### src/rtl/reu_pkg.sv
// Shared encodings for the REU DMA sequencer: transfer types and FSM states.
package reu_pkg;

  typedef enum logic [1:0] {
    XFER_STASH  = 2'b00,
    XFER_FETCH  = 2'b01,
    XFER_SWAP   = 2'b10,
    XFER_VERIFY = 2'b11
  } xfer_e;

  typedef enum logic [3:0] {
    IDLE  = 4'd0,
    ARB   = 4'd1,
    STASH = 4'd2,
    F_RD  = 4'd3,
    F_WR  = 4'd4,
    S_RD  = 4'd5,
    S_ST  = 4'd6,
    S_WR  = 4'd7,
    V_RD  = 4'd8,
    V_CMP = 4'd9
  } state_e;

endpackage

### src/rtl/reu_dma_sequencer.sv
// Per-bus-cycle REU DMA sequencer: arbitrates for the bus, then steps the
// stash/fetch/swap/verify transfer and emits BA-qualified register strobes.
module reu_dma_sequencer
  import reu_pkg::*;
#(
  parameter int unsigned START_DELAY = 1
) (
  input  logic       PHI2,
  input  logic       nRESET,
  input  logic       BA,
  input  logic       Execute,
  input  logic [1:0] XferType,
  input  logic       Length1,
  input  logic       Match,
  output logic       RAMRD,
  output logic       RAMWR,
  output logic       DMA,
  output logic       nWEDMA,
  output logic       RegReset,
  output logic       IncCA,
  output logic       IncREUA,
  output logic       DecLen,
  output logic       XferEnd,
  output logic       SetEndOfBlock,
  output logic       SetVerifyErr
);

  localparam logic [1:0] START_CNT = 2'(START_DELAY - 1);

  state_e     state_q, state_d;
  logic [1:0] cnt_q, cnt_d;
  logic       regreset_q;

  // Register state, start-delay counter and the one-edge register-file reset.
  always_ff @(posedge PHI2 or negedge nRESET) begin
    if (!nRESET) begin
      state_q    <= IDLE;
      cnt_q      <= 2'd0;
      regreset_q <= 1'b1;
    end else begin
      state_q    <= state_d;
      cnt_q      <= cnt_d;
      regreset_q <= 1'b0;
    end
  end

  assign DMA      = (state_q != IDLE);
  assign RegReset = regreset_q;

  // Next state and strobe decode; every transfer state freezes while BA is low.
  always_comb begin
    state_d       = state_q;
    cnt_d         = cnt_q;
    RAMRD         = 1'b0;
    RAMWR         = 1'b0;
    nWEDMA        = 1'b1;
    IncCA         = 1'b0;
    IncREUA       = 1'b0;
    DecLen        = 1'b0;
    XferEnd       = 1'b0;
    SetEndOfBlock = 1'b0;
    SetVerifyErr  = 1'b0;
    case (state_q)
      IDLE: begin
        if (Execute) begin
          cnt_d   = START_CNT;
          state_d = ARB;
        end else begin
          state_d = IDLE;
        end
      end
      ARB: begin
        if (cnt_q == 2'd0) begin
          case (xfer_e'(XferType))
            XFER_STASH:  state_d = STASH;
            XFER_FETCH:  state_d = F_RD;
            XFER_SWAP:   state_d = S_RD;
            XFER_VERIFY: state_d = V_RD;
            default:     state_d = IDLE;
          endcase
        end else begin
          cnt_d = cnt_q - 2'd1;
        end
      end
      STASH: begin
        if (BA) begin
          RAMWR   = 1'b1;
          IncCA   = 1'b1;
          IncREUA = 1'b1;
          DecLen  = 1'b1;
          if (Length1) begin
            XferEnd       = 1'b1;
            SetEndOfBlock = 1'b1;
            state_d       = IDLE;
          end else begin
            state_d = STASH;
          end
        end else begin
          state_d = state_q;
        end
      end
      F_RD: begin
        if (BA) begin
          RAMRD   = 1'b1;
          IncREUA = 1'b1;
          state_d = F_WR;
        end else begin
          state_d = state_q;
        end
      end
      F_WR: begin
        if (BA) begin
          nWEDMA = 1'b0;
          IncCA  = 1'b1;
          DecLen = 1'b1;
          // Prefetch the next byte while the current one goes out on the bus.
          if (!Length1) begin
            RAMRD   = 1'b1;
            IncREUA = 1'b1;
            state_d = F_WR;
          end else begin
            XferEnd       = 1'b1;
            SetEndOfBlock = 1'b1;
            state_d       = IDLE;
          end
        end else begin
          state_d = state_q;
        end
      end
      S_RD: begin
        if (BA) begin
          RAMRD   = 1'b1;
          state_d = S_ST;
        end else begin
          state_d = state_q;
        end
      end
      S_ST: begin
        if (BA) begin
          RAMWR   = 1'b1;
          state_d = S_WR;
        end else begin
          state_d = state_q;
        end
      end
      S_WR: begin
        if (BA) begin
          nWEDMA  = 1'b0;
          IncCA   = 1'b1;
          IncREUA = 1'b1;
          DecLen  = 1'b1;
          if (Length1) begin
            XferEnd       = 1'b1;
            SetEndOfBlock = 1'b1;
            state_d       = IDLE;
          end else begin
            state_d = S_RD;
          end
        end else begin
          state_d = state_q;
        end
      end
      V_RD: begin
        if (BA) begin
          RAMRD   = 1'b1;
          state_d = V_CMP;
        end else begin
          state_d = state_q;
        end
      end
      V_CMP: begin
        if (BA) begin
          IncCA   = 1'b1;
          IncREUA = 1'b1;
          DecLen  = 1'b1;
          if (!Match) begin
            SetVerifyErr  = 1'b1;
            XferEnd       = 1'b1;
            SetEndOfBlock = Length1;
            state_d       = IDLE;
          end else if (Length1) begin
            XferEnd       = 1'b1;
            SetEndOfBlock = 1'b1;
            state_d       = IDLE;
          end else begin
            state_d = V_RD;
          end
        end else begin
          state_d = state_q;
        end
      end
      default: state_d = IDLE;
    endcase
  end

endmodule

### config.mk
export PLATFORM = asap7
export DESIGN_NAME = reu_dma_sequencer
export DESIGN_NICKNAME = d
export VERILOG_FILES = /design/src/rtl/reu_pkg.sv /design/src/rtl/reu_dma_sequencer.sv
export SDC_FILE = /design/constraint.sdc
export NUM_CORES = 1
export LEC_CHECK = 0
export ABC_AREA = 1
export BUFFER_PORTS_ARGS = -buffer_cell BUFx2_ASAP7_75t_R
export CAP_MARGIN = 40
export CORE_MARGIN = 1.2
export CORE_UTILIZATION = 30
export CORNER = TC
export CTS_CLUSTER_SIZE = 20
export DETAILED_ROUTE_END_ITERATION = 6
export GPL_ROUTABILITY_DRIVEN = 0
export PLACE_DENSITY = 0.54
export SKIP_LAST_GASP = 1
export SLEW_MARGIN = 15
export SYNTH_ARGS = -nofsm -noshare
export SYNTH_HDL_FRONTEND = slang
export SYNTH_SLANG_ARGS = --single-unit
### constraint.sdc
# times in ps, capacitances in fF
create_clock -name PHI2 -period 635 [get_ports PHI2]
set_clock_uncertainty 15 [all_clocks]
set_input_delay 190.5 -clock PHI2 [delete_from_list [all_inputs] [get_ports PHI2]]
set_output_delay 190.5 -clock PHI2 [all_outputs]
set_load 0.5 [all_outputs]
---- Word level (Yosys, flattened, before mapping) ----
Index checks and enable logic that the tools add are counted.
storage, ports and cells
  register bits after elaboration ......... 7
  logic and storage cells ................. 80
operators by class
  add/sub/neg operators ................... 1
  equality and inequality tests ........... 23
  multiplexer cells ....................... 40
  reduce and logical (&&, ||, !) cells .... 13
operators with widths
  operator             number
  $mux 4               11
  $pmux 4 s10          1
  $ne 2x2->1 const B   11
  $mux 1               17
  $eq 4x3->1 const B   4
  $pmux 4 s4           1
  $reduce_and 9->1     1
  $eq 4x2->1 const B   2
  $eq 4x4->1 const B   2
  $pmux 1 s2           4
  $reduce_or 4->1      2
  $mux 2               3
  $mux 3               2
  $reduce_or 3->1      2
  $eq 2x2->1 const B   2
  $eq 4x1->1 const B   1
  $logic_not 2->1      2
  $logic_not 4->1      1
  $pmux 2 s2           1
  $reduce_bool 4->1    1
  $reduce_or 2->1      2
  $reduce_and 3->1     1
  $eq 2x1->1 const B   1
  $reduce_bool 2->1    1
  $sub 2x1->2 const B  1

---- Depth between registers and ports, before layout ----
Gate-level depths: netlist of the first run.
  depth after elaboration ................. 4
  gate-level depth with buffers ........... 7
  gate-level depth less buffers ........... 7

---- Worst setup path after synthesis of the first run ----
Ideal clock, no wire load.
  path type ............................... input to output
  from .................................... input Length1
  to ...................................... output RAMRD
  arrival ................................. 284.4 ps
  slack ................................... 145.1 ps
  stages .................................. 4
  cells stage by stage .................... BUFx2 -> OR3x1 -> AND3x1 -> NOR2x1
between the ends
  longest elaborated chain between the ends .. 3
ends and longest elaborated chain
  element      RTL line                  source
  from (decl)  reu_dma_sequencer.sv:13   input logic Length1,
  $mux 1       reu_dma_sequencer.sv:117  if (!Length1) begin
  $mux 1       reu_dma_sequencer.sv:112  if (BA) begin
  $pmux 1 s2   reu_dma_sequencer.sv:63   case (state_q)
  to (decl)    reu_dma_sequencer.sv:15   output logic RAMRD,
No other way between the ends.

---- Worst setup path after layout of the first run ----
Ends and elaborated chain as after synthesis.

==> metrics, run 1 <==
Initial Utilization 31.2%; Adder-Cell Fraction of Synth Area 0%; TritonCTS Sinks 7; fin nets 128; floorplan core area 35.9 um2; Fill cells 202; post-route insts no fill 163; Simple-Gate Fraction of Synth Area 44.2%; utilization after layout 39.2%; WP data arrival 308 ps; CTS tree built; Least-Margin Pin Slew 78.1 ps; die area 72.5 um2; largest family of logic cells by synthesized area simple AND/OR/NAND/NOR gates; PwrDens 7730 mW/mm2; largest net degree at the start of global routing 9; DR pass1 iterations 2; reg2reg end state_q[2]$_DFFE_PN0P_; FF+latch count, synth 7; first-pass GRT wire length 319 um; Boundary Pins 19; row cnt 22; Final min period 513 ps; total gr overflow 0; relative slew slack 75.6%; fin. max-slew vios 0; Max-cap violations 0; r2r worst-path depth 7; Worst Hold Endpoint cnt_q[0]$_DFFE_PN0P_; Total Neg Setup Slack 0 ps; pre-CTS WS 121 ps; Top FF cell, synth DFFASRHQNx1; Post-CTS Resized 0; Iter 0 DRT Violations 2; clock tree buffer depth 2; final instance area 14.1 um2; Synthesis Warnings 1; Setup violations, final 0; status complete, no violations; antenna violation net count after detailed routing 0; Die Ht 8.51 um; PnR worst setup slack 122 ps; share of layout cells above drive strength 1 31.9%; routed wire length 185 um; placed cell area 13.8 um2; worst-skew pair later-pin latency 36 ps; static leakage 9.85 nW; kind of critical path input pin to primary output; CP Launch Type input pin; hold path start cnt_q[1]$_DFFE_PN0P_; min-delay worst type flop to flop; hold_ws 44.8 ps; worst setup path startpoint Length1; root buffer cell BUFx2; Async S/R FF share, synth 100%; crit end category primary output; hold path depth 1; area delta synth->final 25.5%; H-tree level count 1; complex-gate fraction of the synthesized area 20.5%; drt wl/cell 1.13 um; xor and xnor area share after synthesis 1.43%; sequential area share after synthesis 23.7%; via/cell ratio 4.74; GR Util All Layers 3.48%; Tcrit/Tclk final 80.8%; Antenna diodes 0; Max Freq 1.95 GHz; PortBufs 18; worst vdd ir 1.41 mV; critical path peak fanout 6; Final Total Pwr 0.109 mW; Worst EP required 430 ps; Netlist Area Pre-Place 11.2 um2; vias in the first global route 804; Vias 773; dpl cells 159; R2R Setup Slk 361 ps; CTS Buf Count 3; Reg clk slew, reported paths 14 ps; Die X 8.51 um; Post-CTS Hold Fix Bufs 0; reg2reg start state_q[1]$_DFFE_PN0P_; drt drc 0; Mapped Cells 94; final hold vios 0; post-synthesis cell type count 27; Mean Syn Cell Area 0.119 um2; Post-CTS Setup Bufs 0; RSZ-0062 raised after global routing false; Detailed Place HPWL 169 um
area by class of cell:
class                      instances  area [um2]  share of cell area (%)
sequential                         7        2.65                    18.9
timing repair buffer              18        1.31                    9.33
multi-input combinational         66        7.42                    52.7
clock buffer                       4       0.292                    2.07
tap                               44        1.28                    9.12
inverter                          16       0.758                    5.39
tie                                8       0.350                    2.49
where the power goes:
part / switching (mW) / internal [mW] / leakage [nW] / total (mW)
sequential: 0.00722 / 0.0158 / 1.13 / 0.0230
combinational: 0.0464 / 0.0286 / 8.45 / 0.0750
clock: 0.00444 / 0.00632 / 0.273 / 0.0108
total: 0.0581 / 0.0507 / 9.85 / 0.109
how the worst max path moves through the flow:
stage	end	cells after the start	slack, ps
after detailed placement	RAMRD	5	121
final	RAMRD	5	122
after CTS	RAMRD	5	121
after global placement	RAMRD	5	123
after global routing	RAMRD	5	117
after floorplan	RAMRD	4	145
flip-flops by register name (all words and copies together), names as in the netlist:
name      flops
state_q       4
cnt_q         2
RegReset      1
worst max-delay path, stage by stage:
cell and delay, ps:
BUFx2 25, OR3x1 42, AND3x1 22, NOR2x1 9, BUFx2 19
synthesized netlist by cell type (2+ instances only):
master	n	area [um2]
OA21x2	2	0.204
NAND2x2	3	0.437
AOI211x1	2	0.350
NAND3x1	3	0.481
INVx1	15	0.656
NAND2x1	10	0.875
BUFx2	2	0.146
AND3x1	4	0.350
OR2x2	2	0.175
DFFASRHQNx1	7	2.65
OR3x1	2	0.175
OAI21x1	7	0.816
NOR2x1	16	1.40
NOR2x2	3	0.437
AOI21x1	4	0.467
layer usage:
layer / part of all wire (%) / track usage, % / wire length, um
M2: 38 / 6.99 / 70
M3: 50 / 7.31 / 92
M4: 8.1 / 1.95 / 15
M5: 3.8 / 0.557 / 7
M6: 0 / 0 / 0
M7: 0 / 0 / 0
cell families after synthesis:
logic type / Yosys count
other cells: 2
simple gates: 47
flops: 7
xor+xnor: 1
buf+inv: 19
compound gates: 18
layout by cell type, fill, tap and decap left out, drive strengths merged:
master / instances
AND3: 5
OAI21: 7
AOI211: 2
OA211: 1
TIEHI: 7
NOR3: 1
NAND3: 3
NOR2: 19
DFFASRHQN: 7
AND2: 2
AOI221: 1
INV: 16
BUF: 22
TIELO: 1
NAND2: 13
OR2: 2
OA21: 2
AOI22: 1
XNOR2: 1
AOI21: 4
OR3: 2
(Power assumes the default switching activity.)
==> inputs of run 2 (changes only) <==
clock period = 500 ps   (was 635 ps; I/O delays follow)
==> run 2 against run 1 <==
  * Global-route usage about the same
  * Core utilization unchanged
  * Register-to-register slack got worse by 130 ps
  * Total power increased by 27%
  * Design area unchanged
  * Sequential power increased by 27%
  * Hold slack improved by 1.3 ps
  * Flip-flop and latch count unchanged
  * Via count increased by 2.6%
  * Critical path type is now flop to primary output
  * Critical endpoint is now DecLen
==> metrics, run 2 (synthesis gave the netlist of run 1 again) <==
Die X 8.51 um (unchanged); share of layout cells above drive strength 1 31.9% (unchanged); reg2reg start state_q[1]$_DFFE_PN0P_; fin. max-slew vios 0 (unchanged); Fill cells 190 (-5.9%); CTS Buf Count 3 (unchanged); slowest stage delay, CP 84 ps (+42 ps); Initial Utilization 31.2% (unchanged); crit end category primary output; Switching Fraction 53.5% (+0.097 points); Boundary Pins 19 (unchanged); WP data arrival 292 ps (-16 ps); static leakage 9.85 nW (unchanged); floorplan core area 35.9 um2 (unchanged); Die Ht 8.51 um (unchanged); worst setup path startpoint state_q[3]$_DFFE_PN0P_; antenna violation net count after detailed routing 0 (unchanged); Total Neg Setup Slack 0 ps (unchanged); min-delay worst type flop to flop; first-pass GRT wire length 326 um (+2.2%); most used cell, CP NOR2x1; Detailed Place HPWL 166 um (-2.0%); critical path peak fanout 6 (unchanged); Final Total Pwr 0.138 mW (+27%); row cnt 22 (unchanged); internal power 0.0644 mW (+27%); Comb pwr share 68.9% (about the same); WL M3 88 um (-4.3%); die area 72.5 um2 (unchanged); Post-CTS Hold Fix Bufs 0 (unchanged); total gr overflow 0 (unchanged); Final min period 457 ps; Post-CTS Setup Bufs 0 (unchanged); drt drc 0 (unchanged); vias in the first global route 818 (+1.7%); clock network fraction of total power 9.9% (about the same); Tcrit/Tclk final 91.3%; via/cell ratio 4.87 (+2.6%); status complete, no violations; CTS tree built; PnR worst setup slack 43.3 ps (-78.4 ps); routed wl M4 15 um (unchanged); PortBufs 18 (unchanged); largest net degree at the start of global routing 9 (unchanged); max reg flops 4 (unchanged); Setup violations, final 0 (unchanged); Least-Margin Pin Slew 77.9 ps (-0.242 ps); worst vdd ir 1.81 mV (+28%); most frequent cells in the layout BUFx2, NOR2x1, INVx1; TritonCTS Sinks 7 (unchanged); WL M2 70 um (unchanged); clock tree buffer depth 2 (unchanged); Max-cap violations 0 (unchanged); Largest Register state_q; final hold vios 0 (unchanged); Sequential Power Share 21.2% (about the same); R2R Setup Slk 227 ps (-134 ps); crit path to DecLen; CP Launch Type flop; area delta synth->final 25.5% (unchanged); CP max stage cell DFFASRHQNx1; H-tree level count 1 (unchanged); kind of critical path flop to primary output; utilization after layout 39.2% (unchanged); most common cell after layout, fill and taps aside BUFx2; Switching Power 0.0740 mW (+28%); RSZ-0062 raised after global routing false; Vias 793 (+2.6%); routed wire length 182 um (-1.6%); Worst EP required 335 ps (-94 ps); fin nets 128 (unchanged); worst-skew pair later-pin latency 36 ps (about the same); Antenna diodes 0 (unchanged); Post-CTS Resized 0 (unchanged); PwrDens 9840 mW/mm2 (+27%); reg2reg end state_q[2]$_DFFE_PN0P_; Reg clk slew, reported paths 14 ps (about the same); r2r worst-path depth 7 (unchanged); Iter 0 DRT Violations 3 (+1); GR Util All Layers 3.51% (+0.031 points); pre-CTS WS 67.3 ps (-54.1 ps); Max Freq 2.19 GHz; DR pass1 iterations 2 (unchanged); hold_ws 46.1 ps (+1.29 ps); drt wl/cell 1.12 um (-1.6%); cells along the critical path INVx1 > NOR2x1 > OAI21x1 > AND3x1 > NOR2x1 > BUFx2; root buffer cell BUFx2; relative slew slack 75.7% (+0.076 points)
==> run 2: cell type report <==
type / count / area, um2 / share of cell area [%]
Timing Repair Buffer: 18 / 1.31 / 9.33
Clock buffer: 4 / 0.292 / 2.07
Sequential cell: 7 / 2.65 / 18.9
Multi-Input combinational cell: 66 / 7.42 / 52.7
Tie cell: 8 / 0.350 / 2.49
Inverter: 16 / 0.758 / 5.39
Tap cell: 44 / 1.28 / 9.12
==> run 2: worst min-delay path by stage <==
stage                         startpoint              endpoint  slack, ps  cells after the start
finish              cnt_q[1]$_DFFE_PN0P_  cnt_q[0]$_DFFE_PN0P_         46                      1
floorplan           cnt_q[1]$_DFFE_PN0P_  cnt_q[0]$_DFFE_PN0P_         43                      1
CTS                 cnt_q[1]$_DFFE_PN0P_  cnt_q[0]$_DFFE_PN0P_         46                      1
global placement    cnt_q[1]$_DFFE_PN0P_  cnt_q[0]$_DFFE_PN0P_         46                      1
detailed placement  cnt_q[1]$_DFFE_PN0P_  cnt_q[0]$_DFFE_PN0P_         47                      1
global route        cnt_q[1]$_DFFE_PN0P_  cnt_q[0]$_DFFE_PN0P_         49                      1
==> run 2: layer usage <==
metal  track usage, %  up-vias  share of wire, %
M1                  -      337                 -
M2               7.41      409                38
M3               7.13       36                48
M4               1.78       11               8.2
M5              0.680        0               4.9
M6                  0        0                 0
M7                  0        -                 0
==> run 2: worst max-delay path: cells and delay by family, from the launching register on <==
kind / cells / cell delay, ps
and+or+nand+nor: 3 / 96
DFF: 1 / 84
AOI/OAI and AO/OA: 1 / 19
buffers and inverters: 2 / 55
==> run 2: metrics by stage <==
stage               instance area [um2]  cells
global placement                   13.8    159
floorplan                          11.5    100
finish                             14.1    163
detailed placement                 13.8    159
CTS                                14.1    163
global route                       14.1    163
==> run 2: power by group through the flow <==
stage                     Sequential [mW]  Clock (mW)  Combinational, mW
after floorplan                    0.0272           0             0.0861
after global placement             0.0297           0             0.0966
after detailed placement           0.0297           0             0.0964
after CTS                          0.0294      0.0139             0.0967
after global routing               0.0299      0.0148              0.102
final                              0.0293      0.0137             0.0954
